--- src/rtl/multicycle_controller_if.sv ---
`default_nettype none
// ---------------------------------------------------------------------------
// multicycle_controller_if: decode inputs and control outputs of the multicycle controller. Rev 1.0
// ---------------------------------------------------------------------------
interface multicycle_controller_if;
  logic [6:0] op;
  logic [2:0] funct3;
  logic       funct7b5;
  logic       zero;
  logic       pc_write;
  logic       adr_src;
  logic       mem_write;
  logic       ir_write;
  logic       reg_write;
  logic [1:0] result_src;
  logic [1:0] alu_src_a;
  logic [1:0] alu_src_b;
  logic [2:0] alu_control;
  logic [2:0] imm_src;
  logic       illegal;

  // Datapath side: supplies instruction fields and the zero flag.
  modport master (
    output op, funct3, funct7b5, zero,
    input  pc_write, adr_src, mem_write, ir_write, reg_write,
    input  result_src, alu_src_a, alu_src_b, alu_control, imm_src, illegal
  );

  modport slave (
    input  op, funct3, funct7b5, zero,
    output pc_write, adr_src, mem_write, ir_write, reg_write,
    output result_src, alu_src_a, alu_src_b, alu_control, imm_src, illegal
  );
endinterface
`default_nettype wire

--- src/rtl/multicycle_controller.sv ---
`default_nettype none
// ---------------------------------------------------------------------------
// multicycle_controller: Moore control FSM for a multicycle RV32I subset; ILLEGAL_TRAP_EN adds a TRAP state. Rev 1.0
// ---------------------------------------------------------------------------
module multicycle_controller (
  input  logic                    clk,
  input  logic                    rst_n,
  multicycle_controller_if.slave  bus
);

  typedef enum logic [3:0] {
    S_FETCH    = 4'd0,
    S_DECODE   = 4'd1,
    S_MEMADR   = 4'd2,
    S_MEMREAD  = 4'd3,
    S_MEMWB    = 4'd4,
    S_MEMWRITE = 4'd5,
    S_EXECR    = 4'd6,
    S_EXECI    = 4'd7,
    S_ALUWB    = 4'd8,
    S_BEQ      = 4'd9,
    S_JAL      = 4'd10,
`ifdef ILLEGAL_TRAP_EN
    S_LUI      = 4'd11,
    S_TRAP     = 4'd12
`else
    S_LUI      = 4'd11
`endif
  } state_t;

  localparam logic [6:0] c_op_load  = 7'b0000011;
  localparam logic [6:0] c_op_store = 7'b0100011;
  localparam logic [6:0] c_op_rtype = 7'b0110011;
  localparam logic [6:0] c_op_itype = 7'b0010011;
  localparam logic [6:0] c_op_beq   = 7'b1100011;
  localparam logic [6:0] c_op_jal   = 7'b1101111;
  localparam logic [6:0] c_op_lui   = 7'b0110111;

  state_t state_q;
  state_t state_d;

  always_comb begin
    state_d = state_q;
    case (state_q)
      S_FETCH:  state_d = S_DECODE;
      S_DECODE: begin
        case (bus.op)
          c_op_load, c_op_store: state_d = S_MEMADR;
          c_op_rtype:            state_d = S_EXECR;
          c_op_itype:            state_d = S_EXECI;
          c_op_beq:              state_d = S_BEQ;
          c_op_jal:              state_d = S_JAL;
          c_op_lui:              state_d = S_LUI;
`ifdef ILLEGAL_TRAP_EN
          default:               state_d = S_TRAP;
`else
          default:               state_d = S_FETCH;
`endif
        endcase
      end
      S_MEMADR:   state_d = bus.op[5] ? S_MEMWRITE : S_MEMREAD;
      S_MEMREAD:  state_d = S_MEMWB;
      S_MEMWB:    state_d = S_FETCH;
      S_MEMWRITE: state_d = S_FETCH;
      S_EXECR:    state_d = S_ALUWB;
      S_EXECI:    state_d = S_ALUWB;
      S_ALUWB:    state_d = S_FETCH;
      S_BEQ:      state_d = S_FETCH;
      S_JAL:      state_d = S_ALUWB;
      S_LUI:      state_d = S_ALUWB;
`ifdef ILLEGAL_TRAP_EN
      S_TRAP:     state_d = S_TRAP;
`endif
      default:    state_d = S_FETCH;
    endcase
  end

  always_ff @(posedge clk or negedge rst_n) begin
    if (!rst_n) begin
      state_q <= S_FETCH;
    end else begin
      state_q <= state_d;
    end
  end

  logic [2:0] alu_dec;
  always_comb begin
    alu_dec = 3'b000;
    case (bus.funct3)
      3'b000:  alu_dec = (bus.op[5] & bus.funct7b5) ? 3'b001 : 3'b000;
      3'b010:  alu_dec = 3'b101;
      3'b110:  alu_dec = 3'b011;
      3'b111:  alu_dec = 3'b010;
      default: alu_dec = 3'b000;
    endcase
  end

  always_comb begin
    case (bus.op)
      c_op_store: bus.imm_src = 3'b001;
      c_op_beq:   bus.imm_src = 3'b010;
      c_op_lui:   bus.imm_src = 3'b011;
      c_op_jal:   bus.imm_src = 3'b100;
      default:    bus.imm_src = 3'b000;
    endcase
  end

  logic pc_update;
  logic branch_taken;
  logic mem_write_s;
  logic ir_write_s;
  logic reg_write_s;
  logic illegal_s;

  always_comb begin
    pc_update       = 1'b0;
    branch_taken    = 1'b0;
    mem_write_s     = 1'b0;
    ir_write_s      = 1'b0;
    reg_write_s     = 1'b0;
    illegal_s       = 1'b0;
    bus.adr_src     = 1'b0;
    bus.result_src  = 2'b00;
    bus.alu_src_a   = 2'b00;
    bus.alu_src_b   = 2'b00;
    bus.alu_control = 3'b000;
    case (state_q)
      S_FETCH: begin
        ir_write_s     = 1'b1;
        bus.alu_src_b  = 2'b10;
        bus.result_src = 2'b10;
        pc_update      = 1'b1;
      end
      S_DECODE: begin
        bus.alu_src_a = 2'b01;
        bus.alu_src_b = 2'b01;
      end
      S_MEMADR: begin
        bus.alu_src_a = 2'b10;
        bus.alu_src_b = 2'b01;
      end
      S_MEMREAD: bus.adr_src = 1'b1;
      S_MEMWB: begin
        bus.result_src = 2'b01;
        reg_write_s    = 1'b1;
      end
      S_MEMWRITE: begin
        bus.adr_src = 1'b1;
        mem_write_s = 1'b1;
      end
      S_EXECR: begin
        bus.alu_src_a   = 2'b10;
        bus.alu_control = alu_dec;
      end
      S_EXECI: begin
        bus.alu_src_a   = 2'b10;
        bus.alu_src_b   = 2'b01;
        bus.alu_control = alu_dec;
      end
      S_ALUWB: reg_write_s = 1'b1;
      S_BEQ: begin
        bus.alu_src_a   = 2'b10;
        bus.alu_control = 3'b001;
        branch_taken    = bus.zero & (bus.funct3 == 3'b000);
      end
      S_JAL: begin
        bus.alu_src_a = 2'b01;
        bus.alu_src_b = 2'b10;
        pc_update     = 1'b1;
      end
      S_LUI: begin
        bus.alu_src_a = 2'b11;
        bus.alu_src_b = 2'b01;
      end
`ifdef ILLEGAL_TRAP_EN
      S_TRAP: illegal_s = 1'b1;
`endif
      default: ;
    endcase
  end

  // Strobes are masked by rst_n so they drop the instant reset asserts.
  assign bus.pc_write  = rst_n & (pc_update | branch_taken);
  assign bus.mem_write = rst_n & mem_write_s;
  assign bus.ir_write  = rst_n & ir_write_s;
  assign bus.reg_write = rst_n & reg_write_s;
  assign bus.illegal   = rst_n & illegal_s;

endmodule
`default_nettype wire

--- src/flat_wrapper.sv ---
// flat-port wrapper written by rule: the top's interface ports become plain ports
module multicycle_controller_flat 
  (clk, rst_n, bus_op, bus_funct3, bus_funct7b5, bus_zero, bus_pc_write, bus_adr_src, bus_mem_write, bus_ir_write, bus_reg_write, bus_result_src, bus_alu_src_a, bus_alu_src_b, bus_alu_control, bus_imm_src, bus_illegal);
  multicycle_controller_if bus_i ();
  input  logic clk;
  input  logic rst_n;
  input wire logic [$bits(bus_i.op)-1:0] bus_op;
  input wire logic [$bits(bus_i.funct3)-1:0] bus_funct3;
  input wire logic [$bits(bus_i.funct7b5)-1:0] bus_funct7b5;
  input wire logic [$bits(bus_i.zero)-1:0] bus_zero;
  output wire logic [$bits(bus_i.pc_write)-1:0] bus_pc_write;
  output wire logic [$bits(bus_i.adr_src)-1:0] bus_adr_src;
  output wire logic [$bits(bus_i.mem_write)-1:0] bus_mem_write;
  output wire logic [$bits(bus_i.ir_write)-1:0] bus_ir_write;
  output wire logic [$bits(bus_i.reg_write)-1:0] bus_reg_write;
  output wire logic [$bits(bus_i.result_src)-1:0] bus_result_src;
  output wire logic [$bits(bus_i.alu_src_a)-1:0] bus_alu_src_a;
  output wire logic [$bits(bus_i.alu_src_b)-1:0] bus_alu_src_b;
  output wire logic [$bits(bus_i.alu_control)-1:0] bus_alu_control;
  output wire logic [$bits(bus_i.imm_src)-1:0] bus_imm_src;
  output wire logic [$bits(bus_i.illegal)-1:0] bus_illegal;
  assign bus_i.op = bus_op;
  assign bus_i.funct3 = bus_funct3;
  assign bus_i.funct7b5 = bus_funct7b5;
  assign bus_i.zero = bus_zero;
  assign bus_pc_write = bus_i.pc_write;
  assign bus_adr_src = bus_i.adr_src;
  assign bus_mem_write = bus_i.mem_write;
  assign bus_ir_write = bus_i.ir_write;
  assign bus_reg_write = bus_i.reg_write;
  assign bus_result_src = bus_i.result_src;
  assign bus_alu_src_a = bus_i.alu_src_a;
  assign bus_alu_src_b = bus_i.alu_src_b;
  assign bus_alu_control = bus_i.alu_control;
  assign bus_imm_src = bus_i.imm_src;
  assign bus_illegal = bus_i.illegal;
  multicycle_controller u_core (.clk(clk), .rst_n(rst_n), .bus(bus_i));
endmodule
--- config.mk ---
export PLATFORM = asap7
export DESIGN_NAME = multicycle_controller_flat
export DESIGN_NICKNAME = d
export VERILOG_FILES = /design/src/rtl/multicycle_controller_if.sv /design/src/rtl/multicycle_controller.sv /design/src/flat_wrapper.sv
export SDC_FILE = /design/constraint.sdc
export NUM_CORES = 1
export LEC_CHECK = 0
export BUFFER_PORTS_ARGS = -buffer_cell BUFx2_ASAP7_75t_R
export CORE_ASPECT_RATIO = 1.2
export CORE_MARGIN = 1.2
export CORE_UTILIZATION = 37
export CORNER = BC
export DETAILED_ROUTE_END_ITERATION = 7
export GPL_TIMING_DRIVEN = 0
export MAX_ROUTING_LAYER = M5
export PLACE_DENSITY_LB_ADDON = 0.3
export SLEW_MARGIN = 30
export SYNTH_ARGS = -nofsm -noshare
export SYNTH_HDL_FRONTEND = slang
export SYNTH_SLANG_ARGS = --single-unit
--- constraint.sdc ---
# times in ps, capacitances in fF
create_clock -name clk -period 330 [get_ports clk]
set_input_delay 66 -clock clk [delete_from_list [all_inputs] [get_ports clk]]
set_output_delay 66 -clock clk [all_outputs]
set_load 10 [all_outputs]
# Yosys cells after proc, flatten, opt, wreduce, memory -nomap -nowiden
# Cells that the tools add are included.
# Widths: inputs -> output; s select.
# classes
n_eq_ne	21
muxes	16
bitwise	7
n_reduce_logical	11
# ops
cell	count
$pmux 3 s4	2
$pmux 4 s6	1
$eq 7x6->1 const B	3
$pmux 4 s5	1
$eq 4x3->1 const B	4
$eq 4x4->1 const B	4
$eq 7x7->1 const B	2
$reduce_or 2->1	6
$reduce_or 4->1	3
$eq 4x2->1 const B	2
$pmux 2 s2	2
$eq 7x2->1 const B	1
$eq 7x5->1 const B	1
$mux 1	7
$and 1x1->1	6
$eq 3x3->1 const B	2
$pmux 2 s3	1
$pmux 3 s2	1
$eq 4x1->1 const B	1
$logic_not 4->1	1
$eq 3x2->1 const B	1
$logic_not 3->1	1
$mux 3	1
$or 1x1->1	1
# totals
ff_bits	4
wordCells	56

# Depth between registers and ports, before layout
# Gate-level depths: netlist (run 1).
# depth
ltp_word	5
ltp_mapped	5

# Worst setup path after synthesis (run 1)
# Ideal clock, no wire load.
# synth_timing
path_kind	reg2out
from	register u_core.state_q[1]
to	output port bus_pc_write
arrival_ps	170.1
required_time_ps	264.0
setup_slack_ps	93.9
path_stages_with_launch	6
cell_sequence	DFFASRHQNx1 -> BUFx3 -> INVx3 -> NAND2x1 -> AND4x1 -> OA21x2
# synth_via
elab_chain_cells	5
# synth_lines
item	line_no	rtl
start: declaration	multicycle_controller.sv:39	state_t state_q;
start signal: assignment	multicycle_controller.sv:82	state_q <= state_d;
$eq 4x4->1 or $logic_not 4->1 (tied branches)	multicycle_controller.sv:127	case (state_q)
$reduce_or 2->1 (no line)	-	
$mux 1	multicycle_controller.sv:127	
$or 1x1->1 (*)	multicycle_controller.sv:183	assign bus.pc_write = rst_n & (pc_update | branch_taken);
$and 1x1->1 (*)	multicycle_controller.sv:183	
end: declaration	flat_wrapper.sv:11	output wire logic [$bits(bus_i.pc_write)-1:0] bus_pc_write;
# Every way passes the cells marked *; elsewhere a longest branch is shown, timed or not.

# Worst setup path after layout (run 1)
# layout_timing
from	register u_core.state_q[0]
to	output port bus_pc_write
# Same word-level chain as after synthesis.

==> summary.txt, run 1 <==
Timing
  • FMAX: 3855 MHz
  • Skew final: 0.8716 ps
  • Slew headroom: about nine tenths
  • Worst slew pin tran: 35.25 ps
  • TNS Setup: 0 ps
  • Final worst path period share: 78.60%
  • Final min period: about 260 ps
  • Slew Viols, Final: 0
  • RSZ-0062 raised after global routing: false
  • Final setup violation count: 0
  • Final hold vios: 0

Synth
  • Register area share after synthesis: 17.72%
  • FF+latch count, synth: 4
  • Cell variety after synth: 26
  • Post-Syn Instances: 81
  • Avg Synthesized Cell Area: 0.1057 sq um
  • Synth warn: 1
  • Mapped Area: about 8.6 sq um

Global routing
  • Vias in the first global route: 892
  • Largest net degree at the start of global routing: 11
  • First-pass GRT wire length: 353 um
  • Grt ovf: 0
  • Global Route Usage Sum: 6.745%

Clock network
  • Gates resized, CTS repair: 0
  • Clock buffers created by TritonCTS: 3
  • Clock-pin slew on the worst setup and hold paths: 7 ps
  • Clock latency on the worst-skew pair: 25 ps
  • Clock Sinks: 4
  • CTS Root Cell: BUFx2
  • Hold Buf Count CTS: 0
  • # Post-CTS Setup Buffers: 0
  • H-tree levels: 1
  • CTS max path bufs: 2
  • CTS tree: built

Drt
  • DRC: 0
  • Initial drt markers: 27
  • DRT antenna net count: 0
  • Vias: 897
  • Routed len/inst: roughly 1.4 um
  • Average vias per placed instance: 5.863
  • First drt pass iteration count: 2
  • Final wirelength: 208 um

Layout
  • Max FFs per register: 4
  • Reg with most FFs: u_core.state_q
  • Synth-to-Final Area Change: 41.92%
  • Share of layout cells above drive strength 1: 50.43%
  • Diodes inserted: 0
  • Commonest non-fill, non-tap cell in the layout: BUFx2
  • Top Registers: u_core.state_q x4
  • Final Net Count: about 130
  • Final Non-Filler Cells: 153
  • Commonest non-fill, non-tap cells in the layout: BUFx2, AND3x1, INVx1, AND4x1

Setup path
  • CP Cell Sequence: BUFx3 -> INVx2 -> AND2x2 -> AND5x1 -> OA21x2 -> BUFx2
  • CP max FO: 9
  • Critical Path RT: 264 ps
  • CP endpoint kind: output port
  • Flop2flop setup slack: 184 ps
  • WS Path Type: reg2out
  • Critical path depth: 6
  • R2R cell count: 5
  • CP max stage cell: DFFASRHQNx1
  • Worst path max stage delay: 37 ps
  • Startpoint Class: register
  • Sum of buffers and inverters on the critical path: 3
  • Worst EP arrival: 193 ps
  • Cell family with most CP delay: buffers and inverters

Run status
  • Status: finished, final reports clean

Placement
  • Routability congestion estimate: ~0.54
  • Port Buffers: 30
  • Detailed placement HPWL: 172.4 um
  • Placed cells: 150

Floorplan
  • Core area: 21.00 sq um
  • Cell row count: 18
  • Starting density of the core: 40.76%
  • Die H: 7.668 um
  • Die area: 52.07 sq um
  • # IOs: 32
  • Die X: 6.790 um

Power
  • Peak supply drop: roughly 4800 uV
  • Overall Power: 0.1873 mW
  • Power per Cell Area: 15,420 nW/um^2
  • P_leak: 7.543 nW

Job
  • Max_cap viols: 0

Worst hold path
  • Hold Crit Class: in2async
==> path summary, 6_finish.rpt <==
kind,start,to
min reg2reg,u_core.state_q[0],u_core.state_q[0]
max reg2reg,u_core.state_q[0],u_core.state_q[1]
min,rst_n,u_core.state_q[3]
min in group clk,u_core.state_q[0],u_core.state_q[0]
max in group asynchronous,rst_n,u_core.state_q[0]
max,u_core.state_q[0],bus_pc_write
==> cells by family (layout without fill, tap and decap cells) <==
logic type      Yosys count  count (layout)  synth area share, %
xor+xnor                  3               3                5.622
other cells               2               5                1.022
buf+inv                  15              48                10.39
compound gates           18              18                21.98
simple gates             39              39                43.27
flops                     4               4                17.72
==> cell usage after synthesis <==
cell / number / area [sq um]
OA211x2: 3 / 0.3499
XNOR2x2: 1 / 0.1604
OAI21x1: 1 / 0.1166
AND5x1: 3 / 0.3499
OR4x1: 1 / 0.1021
XOR2x2: 2 / 0.3208
TIEHIx1: 1 / 0.04374
AO221x1: 1 / 0.1458
AND2x2: 7 / 0.6124
INVx2: 1 / 0.05832
NOR2x1: 2 / 0.1750
AO32x1: 3 / 0.3499
OR3x1: 2 / 0.1750
AND3x2: 1 / 0.1021
INVx1: 8 / 0.3499
AND3x1: 10 / 0.8748
AO21x1: 7 / 0.6124
OA21x2: 3 / 0.3062
DFFASRHQNx1: 4 / 1.516
TIELOx1: 1 / 0.04374
BUFx3: 3 / 0.2624
NAND2x1: 3 / 0.2624
INVx3: 1 / 0.07290
AND4x2: 2 / 0.2333
AND4x1: 8 / 0.8165
BUFx2: 2 / 0.1458
==> cell type report <==
cell class | instances | area (sq um)
clock buffer | 3 | 0.2187
fill | 135 | 8.850
timing repair buffer | 30 | 2.187
inverter | 10 | 0.4811
buffer | 5 | 0.4082
tap | 36 | 1.050
tie | 5 | 0.2187
multi-input combinational | 60 | 6.065
sequential | 4 | 1.516
==> metrics by stage <==
step	util, %	worst slack (ps)	area (sq um)	hold slack, ps
2_1_floorplan	-	93.90	8.690	49.10
3_3_place_gp	56.81	86.81	11.93	63.55
4_1_cts	57.85	71.25	12.15	39.57
6_report	57.85	70.61	12.15	39.52
3_5_place_dp	56.81	86.27	11.93	64.22
5_1_grt	57.85	64.86	12.15	38.47
==> layer usage <==
layer / vias up / track usage, % / wire [um]
M7: - / - / 0
M6: 0 / - / 0
M5: 0 / 2.963 / 12
M4: 15 / 0.8482 / 15
M3: 51 / 10.38 / 101
M2: 465 / 10.89 / 78
M1: 366 / - / -
==> power by group <==
| part | internal (mW) | switching, mW | total, mW |
|---|---|---|---|
| Combinational | 0.0499 | 0.0994 | 0.149 |
| Clock | 0.0119 | 0.00691 | 0.0189 |
| Sequential | 0.0180 | 0.00122 | 0.0192 |
| Total | 0.0798 | 0.107 | 0.187 |
No activity file was read; power rests on OpenSTA's default activity.
==> inputs of run 2 (changes only) <==
==> constraint.sdc (replaced) <==
# times in ps, capacitances in fF
create_clock -name clk -period 210 [get_ports clk]
set_input_delay 42 -clock clk [delete_from_list [all_inputs] [get_ports clk]]
set_output_delay 42 -clock clk [all_outputs]
set_load 10 [all_outputs]
==> summary.txt, run 2 (synthesis results as in run 1) <==
Layout
  • Reg with most FFs: u_core.state_q
  • Commonest non-fill, non-tap cell in the layout: BUFx2
  • Final core occ: 67.92%
  • Final Net Count: 143
  • Diodes inserted: 0
  • Max FFs per register: 4
  • Top Registers: u_core.state_q x4
  • Share of layout cells above drive strength 1: 58.27%
  • Synth-to-Final Area Change: 66.62%
  • Commonest non-fill, non-tap cells in the layout: BUFx2, BUFx6f, AND3x1, BUFx3
  • Number of fillers in the final layout: 125

Floorplan
  • Cell row count: 18
  • Core area: around 21 sq um
  • Starting density of the core: 40.76%
  • Die area: 52.07 sq um
  • Die X: 6.790 um
  • Die H: 7.668 um
  • # IOs: 32

Setup path
  • Startpoint Class: register
  • CP max stage cell: DFFASRHQNx1
  • Worst path max stage delay: between 50 and 60 ps
  • Most frequent CP cell: BUFx6f
  • CP max FO: 5
  • Worst EP arrival: 169 ps
  • CP Cell Sequence: BUFx6f -> XOR2x2 -> OAI21x1 -> AO21x1 -> BUFx6f
  • CP endpoint kind: output port
  • Critical Path RT: 168 ps
  • WS Path Type: reg2out

Job
  • Max_cap viols: 0

Timing
  • Final min period: roughly 210 ps
  • Hold Slack: 14.79 ps
  • Final setup violation count: 1
  • RSZ-0062 raised after global routing: true
  • TNS Setup: -1.180 ps
  • FMAX: 4735 MHz
  • Slew Viols, Final: 0
  • Final setup margin: -1.180 ps
  • Skew final: 1.094 ps
  • Worst slew pin tran: around 40 ps
  • Final worst path period share: 100.6%
  • Slew headroom: 87.50%
  • Final hold vios: 0

Run status
  • Violated checks: setup timing
  • Status: finished, violations left

Clock network
  • CTS tree: built
  • H-tree levels: 1
  • Clock buffers created by TritonCTS: 3
  • Clock latency on the worst-skew pair: 25 ps
  • CTS Root Cell: BUFx2
  • Clock-pin slew on the worst setup and hold paths: 7 ps
  • CTS max path bufs: 2
  • Clock Sinks: 4

Drt
  • Initial drt markers: 18
  • DRT antenna net count: 0
  • Routed len/inst: 1.479 um
  • Vias: 955
  • First drt pass iteration count: 2
  • Average vias per placed instance: 5.859
  • DRC: 0
  • Final wirelength: around 240 um

Global routing
  • Vias in the first global route: 863
  • Largest net degree at the start of global routing: 11
  • First-pass GRT wire length: 365 um
  • Global Route Usage Sum: 7.229%
  • Grt ovf: 0

Placement
  • Port Buffers: 30
  • Detailed placement HPWL: 175.2 um
  • Routability congestion estimate: 0.5450

Power
  • Power per Cell Area: 25,310 nW/um^2
  • Overall Power: between 0.3 and 0.4 mW
  • P_leak: 10.53 nW
  • Peak supply drop: 9667 uV

Worst hold path
  • Hold Crit Class: in2async
==> run 2: path summary, 6_finish.rpt <==
| path | from | endpoint | slack (ps) | cells after the start |
|---|---|---|---|---|
| hold reg to reg | u_core.state_q[2] | u_core.state_q[1] | 72 | 2 |
| setup / recovery | u_core.state_q[2] | bus_alu_src_b[0] | -1 | 5 |
| min in group clk | bus_op[5] | u_core.state_q[2] | 40 | 2 |
| max in group asynchronous | rst_n | u_core.state_q[0] | 185 | 1 |
| setup reg to reg | u_core.state_q[0] | u_core.state_q[1] | 55 | 7 |
| hold / removal | rst_n | u_core.state_q[3] | 15 | 1 |
==> run 2: critical path: cells and delay by family (launching register included) <==
kind | cells | cell delay [ps]
buffers and inverters | 2 | 38
AO/OA/AOI/OAI | 2 | 24
flip-flops | 1 | 54
XOR/XNOR | 1 | 26
==> run 2: per-stage QoR <==
stage / worst slack (ps) / std cells / instance area (sq um)
global route: -4.472 / 163 / 14.26
floorplan: 2.855 / 84 / 8.704
CTS: -1.347 / 156 / 12.92
detailed placement: 2.196 / 150 / 11.94
global placement: 2.236 / 150 / 11.94
finish: -1.180 / 163 / 14.26
==> run 2: area by class of cell <==
class / count / area (sq um) / share of cell area (%)
tap: 36 / 1.050 / 7.362
buffer: 5 / 0.6561 / 4.601
timing repair buffer: 40 / 3.572 / 25.05
tie: 5 / 0.2187 / 1.534
clock buffer: 3 / 0.2187 / 1.534
sequential: 4 / 1.516 / 10.63
multi-input combinational: 60 / 6.430 / 45.09
inverter: 10 / 0.5978 / 4.192
==> run 2: layer usage <==
layer,GRT usage [%],share of wire [%],wire [um],vias up
M1,-,-,-,386
M2,10.22,31,75,489
M3,10.81,51,124,61
M4,2.375,11,26,19
M5,3.786,6.2,15,0
M6,-,0,0,0
M7,-,0,0,-
==> run 2: report_power, final <==
group          leakage, nW  internal [mW]  switching [mW]
sequential           0.420         0.0282         0.00385
clock                0.130         0.0188          0.0114
combinational         9.98          0.128           0.171
==> run 2: timing repair <==
action,in CTS,in global routing
gates resized for setup,17,22
setup endpoints to repair,9,8
hold buffers,0,0
setup buffers,3,5
gates cloned,0,2
pin swaps,0,4
==> inputs of run 3 (changes only) <==
--- a/config.mk
+++ b/config.mk
@@ -6,9 +6,11 @@
 export NUM_CORES = 1
 export LEC_CHECK = 0
 export BUFFER_PORTS_ARGS = -buffer_cell BUFx2_ASAP7_75t_R
+export CELL_PAD_IN_SITES_DETAIL_PLACEMENT = 0
+export CELL_PAD_IN_SITES_GLOBAL_PLACEMENT = 1
 export CORE_ASPECT_RATIO = 1.2
 export CORE_MARGIN = 1.2
-export CORE_UTILIZATION = 37
+export CORE_UTILIZATION = 30
 export CORNER = BC
 export DETAILED_ROUTE_END_ITERATION = 7
 export GPL_TIMING_DRIVEN = 0
==> summary.txt, run 3 (synthesis results as in run 1) <==
Power
  • Sequential share of power: 8.8%
  • Int Pwr: 0.1742 mW
  • P_sw: 0.1846 mW
  • Sw Ratio: between 50 and 60%
  • P_leak: 9.509 nW
  • Power share of the clock group: 8.2%
  • Overall Power: 0.3588 mW
  • Power per Cell Area: between 20,000 and 30,000 nW/um^2
  • Gate power share: 83.0%
  • Peak supply drop: 10,420 uV

Layout
  • Top Registers: u_core.state_q x4
  • Commonest non-fill, non-tap cell in the layout: BUFx2
  • Share of layout cells above drive strength 1: ~56%
  • Synth-to-Final Area Change: 62.02%
  • Reg with most FFs: u_core.state_q
  • Max FFs per register: 4
  • Final Net Count: 141
  • Diodes inserted: 0
  • Commonest non-fill, non-tap cells in the layout: BUFx2, BUFx3, AND3x1

Setup path
  • Worst EP arrival: 167 ps
  • Critical Path Source: u_core.state_q[0]
  • CP max FO: 4
  • CP Cell Sequence: BUFx6f -> INVx5 -> AND2x4 -> AND5x2 -> OA21x2 -> BUFx6f
  • Critical Path RT: approximately 170 ps
  • CP max stage cell: DFFASRHQNx1
  • CP endpoint kind: output port
  • Most frequent CP cell: BUFx6f
  • WS Path Type: reg2out
  • Reg-to-Reg Start: u_core.state_q[3]
  • Startpoint Class: register
  • Worst path max stage delay: 41 ps

Drt
  • Vias: about 910
  • M2 WL: 92 um
  • M3 wire len: about 120 um
  • Final wirelength: 233 um
  • Initial drt markers: 19
  • DRC: 0
  • First drt pass iteration count: 2
  • DRT antenna net count: 0
  • Routed len/inst: 1.395 um
  • DR WL M4: around 10 um
  • Average vias per placed instance: 5.473

Floorplan
  • # IOs: 32
  • Core area: about 27 sq um
  • Cell row count: 21
  • Die H: 8.250 um
  • Die area: about 60 sq um
  • Starting density of the core: a little under a third
  • Die X: 7.275 um

Clock network
  • Clock-pin slew on the worst setup and hold paths: 7 ps
  • Clock Sinks: 4
  • Clock buffers created by TritonCTS: 3
  • CTS Root Cell: BUFx2
  • CTS tree: built
  • CTS max path bufs: 2
  • Hold Buf Count CTS: 0
  • Clock latency on the worst-skew pair: around 25 ps
  • H-tree levels: 1

Global routing
  • Vias in the first global route: approximately 910
  • Grt ovf: 0
  • Global Route Usage Sum: 6.161%
  • First-pass GRT wire length: 376 um
  • Largest net degree at the start of global routing: 11

Timing
  • Final min period: 209.2 ps
  • FMAX: 4780 MHz
  • TNS Setup: 0 ps
  • Slew headroom: approximately nine tenths
  • Final hold vios: 0
  • RSZ-0062 raised after global routing: true
  • Worst slew pin tran: between 30 and 40 ps
  • Slew Viols, Final: 0
  • Skew final: 0.8719 ps
  • Final worst path period share: 99.61%
  • Hold Slack: 15.76 ps
  • Final setup violation count: 0

Placement
  • Detailed placement HPWL: 180.5 um
  • Routability congestion estimate: a little under 0.5
  • Port Buffers: 30

Worst hold path
  • Hold Crit Class: in2async

Job
  • Max_cap viols: 0

Run status
  • Status: finished, final reports clean
run 3: cell count changes in the layout (fill, tap and decap cells not counted), sizes merged:
cell,before,now
BUF,48,46
run 3: power by group through the flow:
stage	registers (mW)	clock network, mW	logic (mW)
3_5_place_dp	0.0306	0	0.237
3_3_place_gp	0.0304	0	0.237
2_1_floorplan	0.0303	0	0.190
5_1_grt	0.0317	0.0316	0.309
6_report	0.0315	0.0296	0.298
4_1_cts	0.0314	0.0297	0.293
run 3: per-stage QoR:
stage | area (sq um) | util (%) | setup slack [ps] | std cells
2_1_floorplan | 8.704 | - | 2.855 | 84
3_3_place_gp | 12.12 | 44.46 | 1.136 | 156
3_5_place_dp | 12.12 | 44.46 | 0.9535 | 156
4_1_cts | 13.25 | 48.64 | -0.1781 | 164
5_1_grt | 13.87 | 50.88 | -4.081 | 167
6_report | 13.87 | 50.88 | 0.8107 | 167
run 3: worst max-delay path, delay by kind of cell (launching register included):
kind                   cells  cell delay (ps)
flip-flops                 1               41
AND/OR/NAND/NOR            2               44
buffers and inverters      3               38
AO/OA/AOI/OAI              1               17
run 3: layer usage:
layer,vias to the layer above,global-route usage (%),part of all wire [%]
M1,382,-,-
M2,468,10.15,39
M3,47,10.00,50
M4,17,0.5735,4.3
M5,0,2.048,5.6
M6,0,-,0
M7,-,-,0
run 3: what timing repair did:
item | 4_1_cts | 5_1_grt
pin swaps | 0 | 0
setup endpoints to repair | 9 | 10
gates resized for setup | 16 | 11
setup buffers | 5 | 3
run 3: area by class of cell:
cell class	count	area (sq um)
Buffer	5	0.5978
Timing Repair Buffer	38	3.222
Inverter	10	0.5540
Sequential cell	4	1.516
Fill cell	163	13.38
Tie cell	5	0.2187
Clock buffer	3	0.2187
Tap cell	42	1.225
Multi-Input combinational cell	60	6.313
run 3: final timing paths:
path / cells after the start / slack, ps / to
min in group clk: 2 / 40 / u_core.state_q[2]
max: 6 / 0.8 / bus_pc_write
min: 1 / 16 / u_core.state_q[3]
max in group asynchronous: 1 / 185 / u_core.state_q[0]
max reg2reg: 4 / 66 / u_core.state_q[0]
min reg2reg: 2 / 66 / u_core.state_q[1]
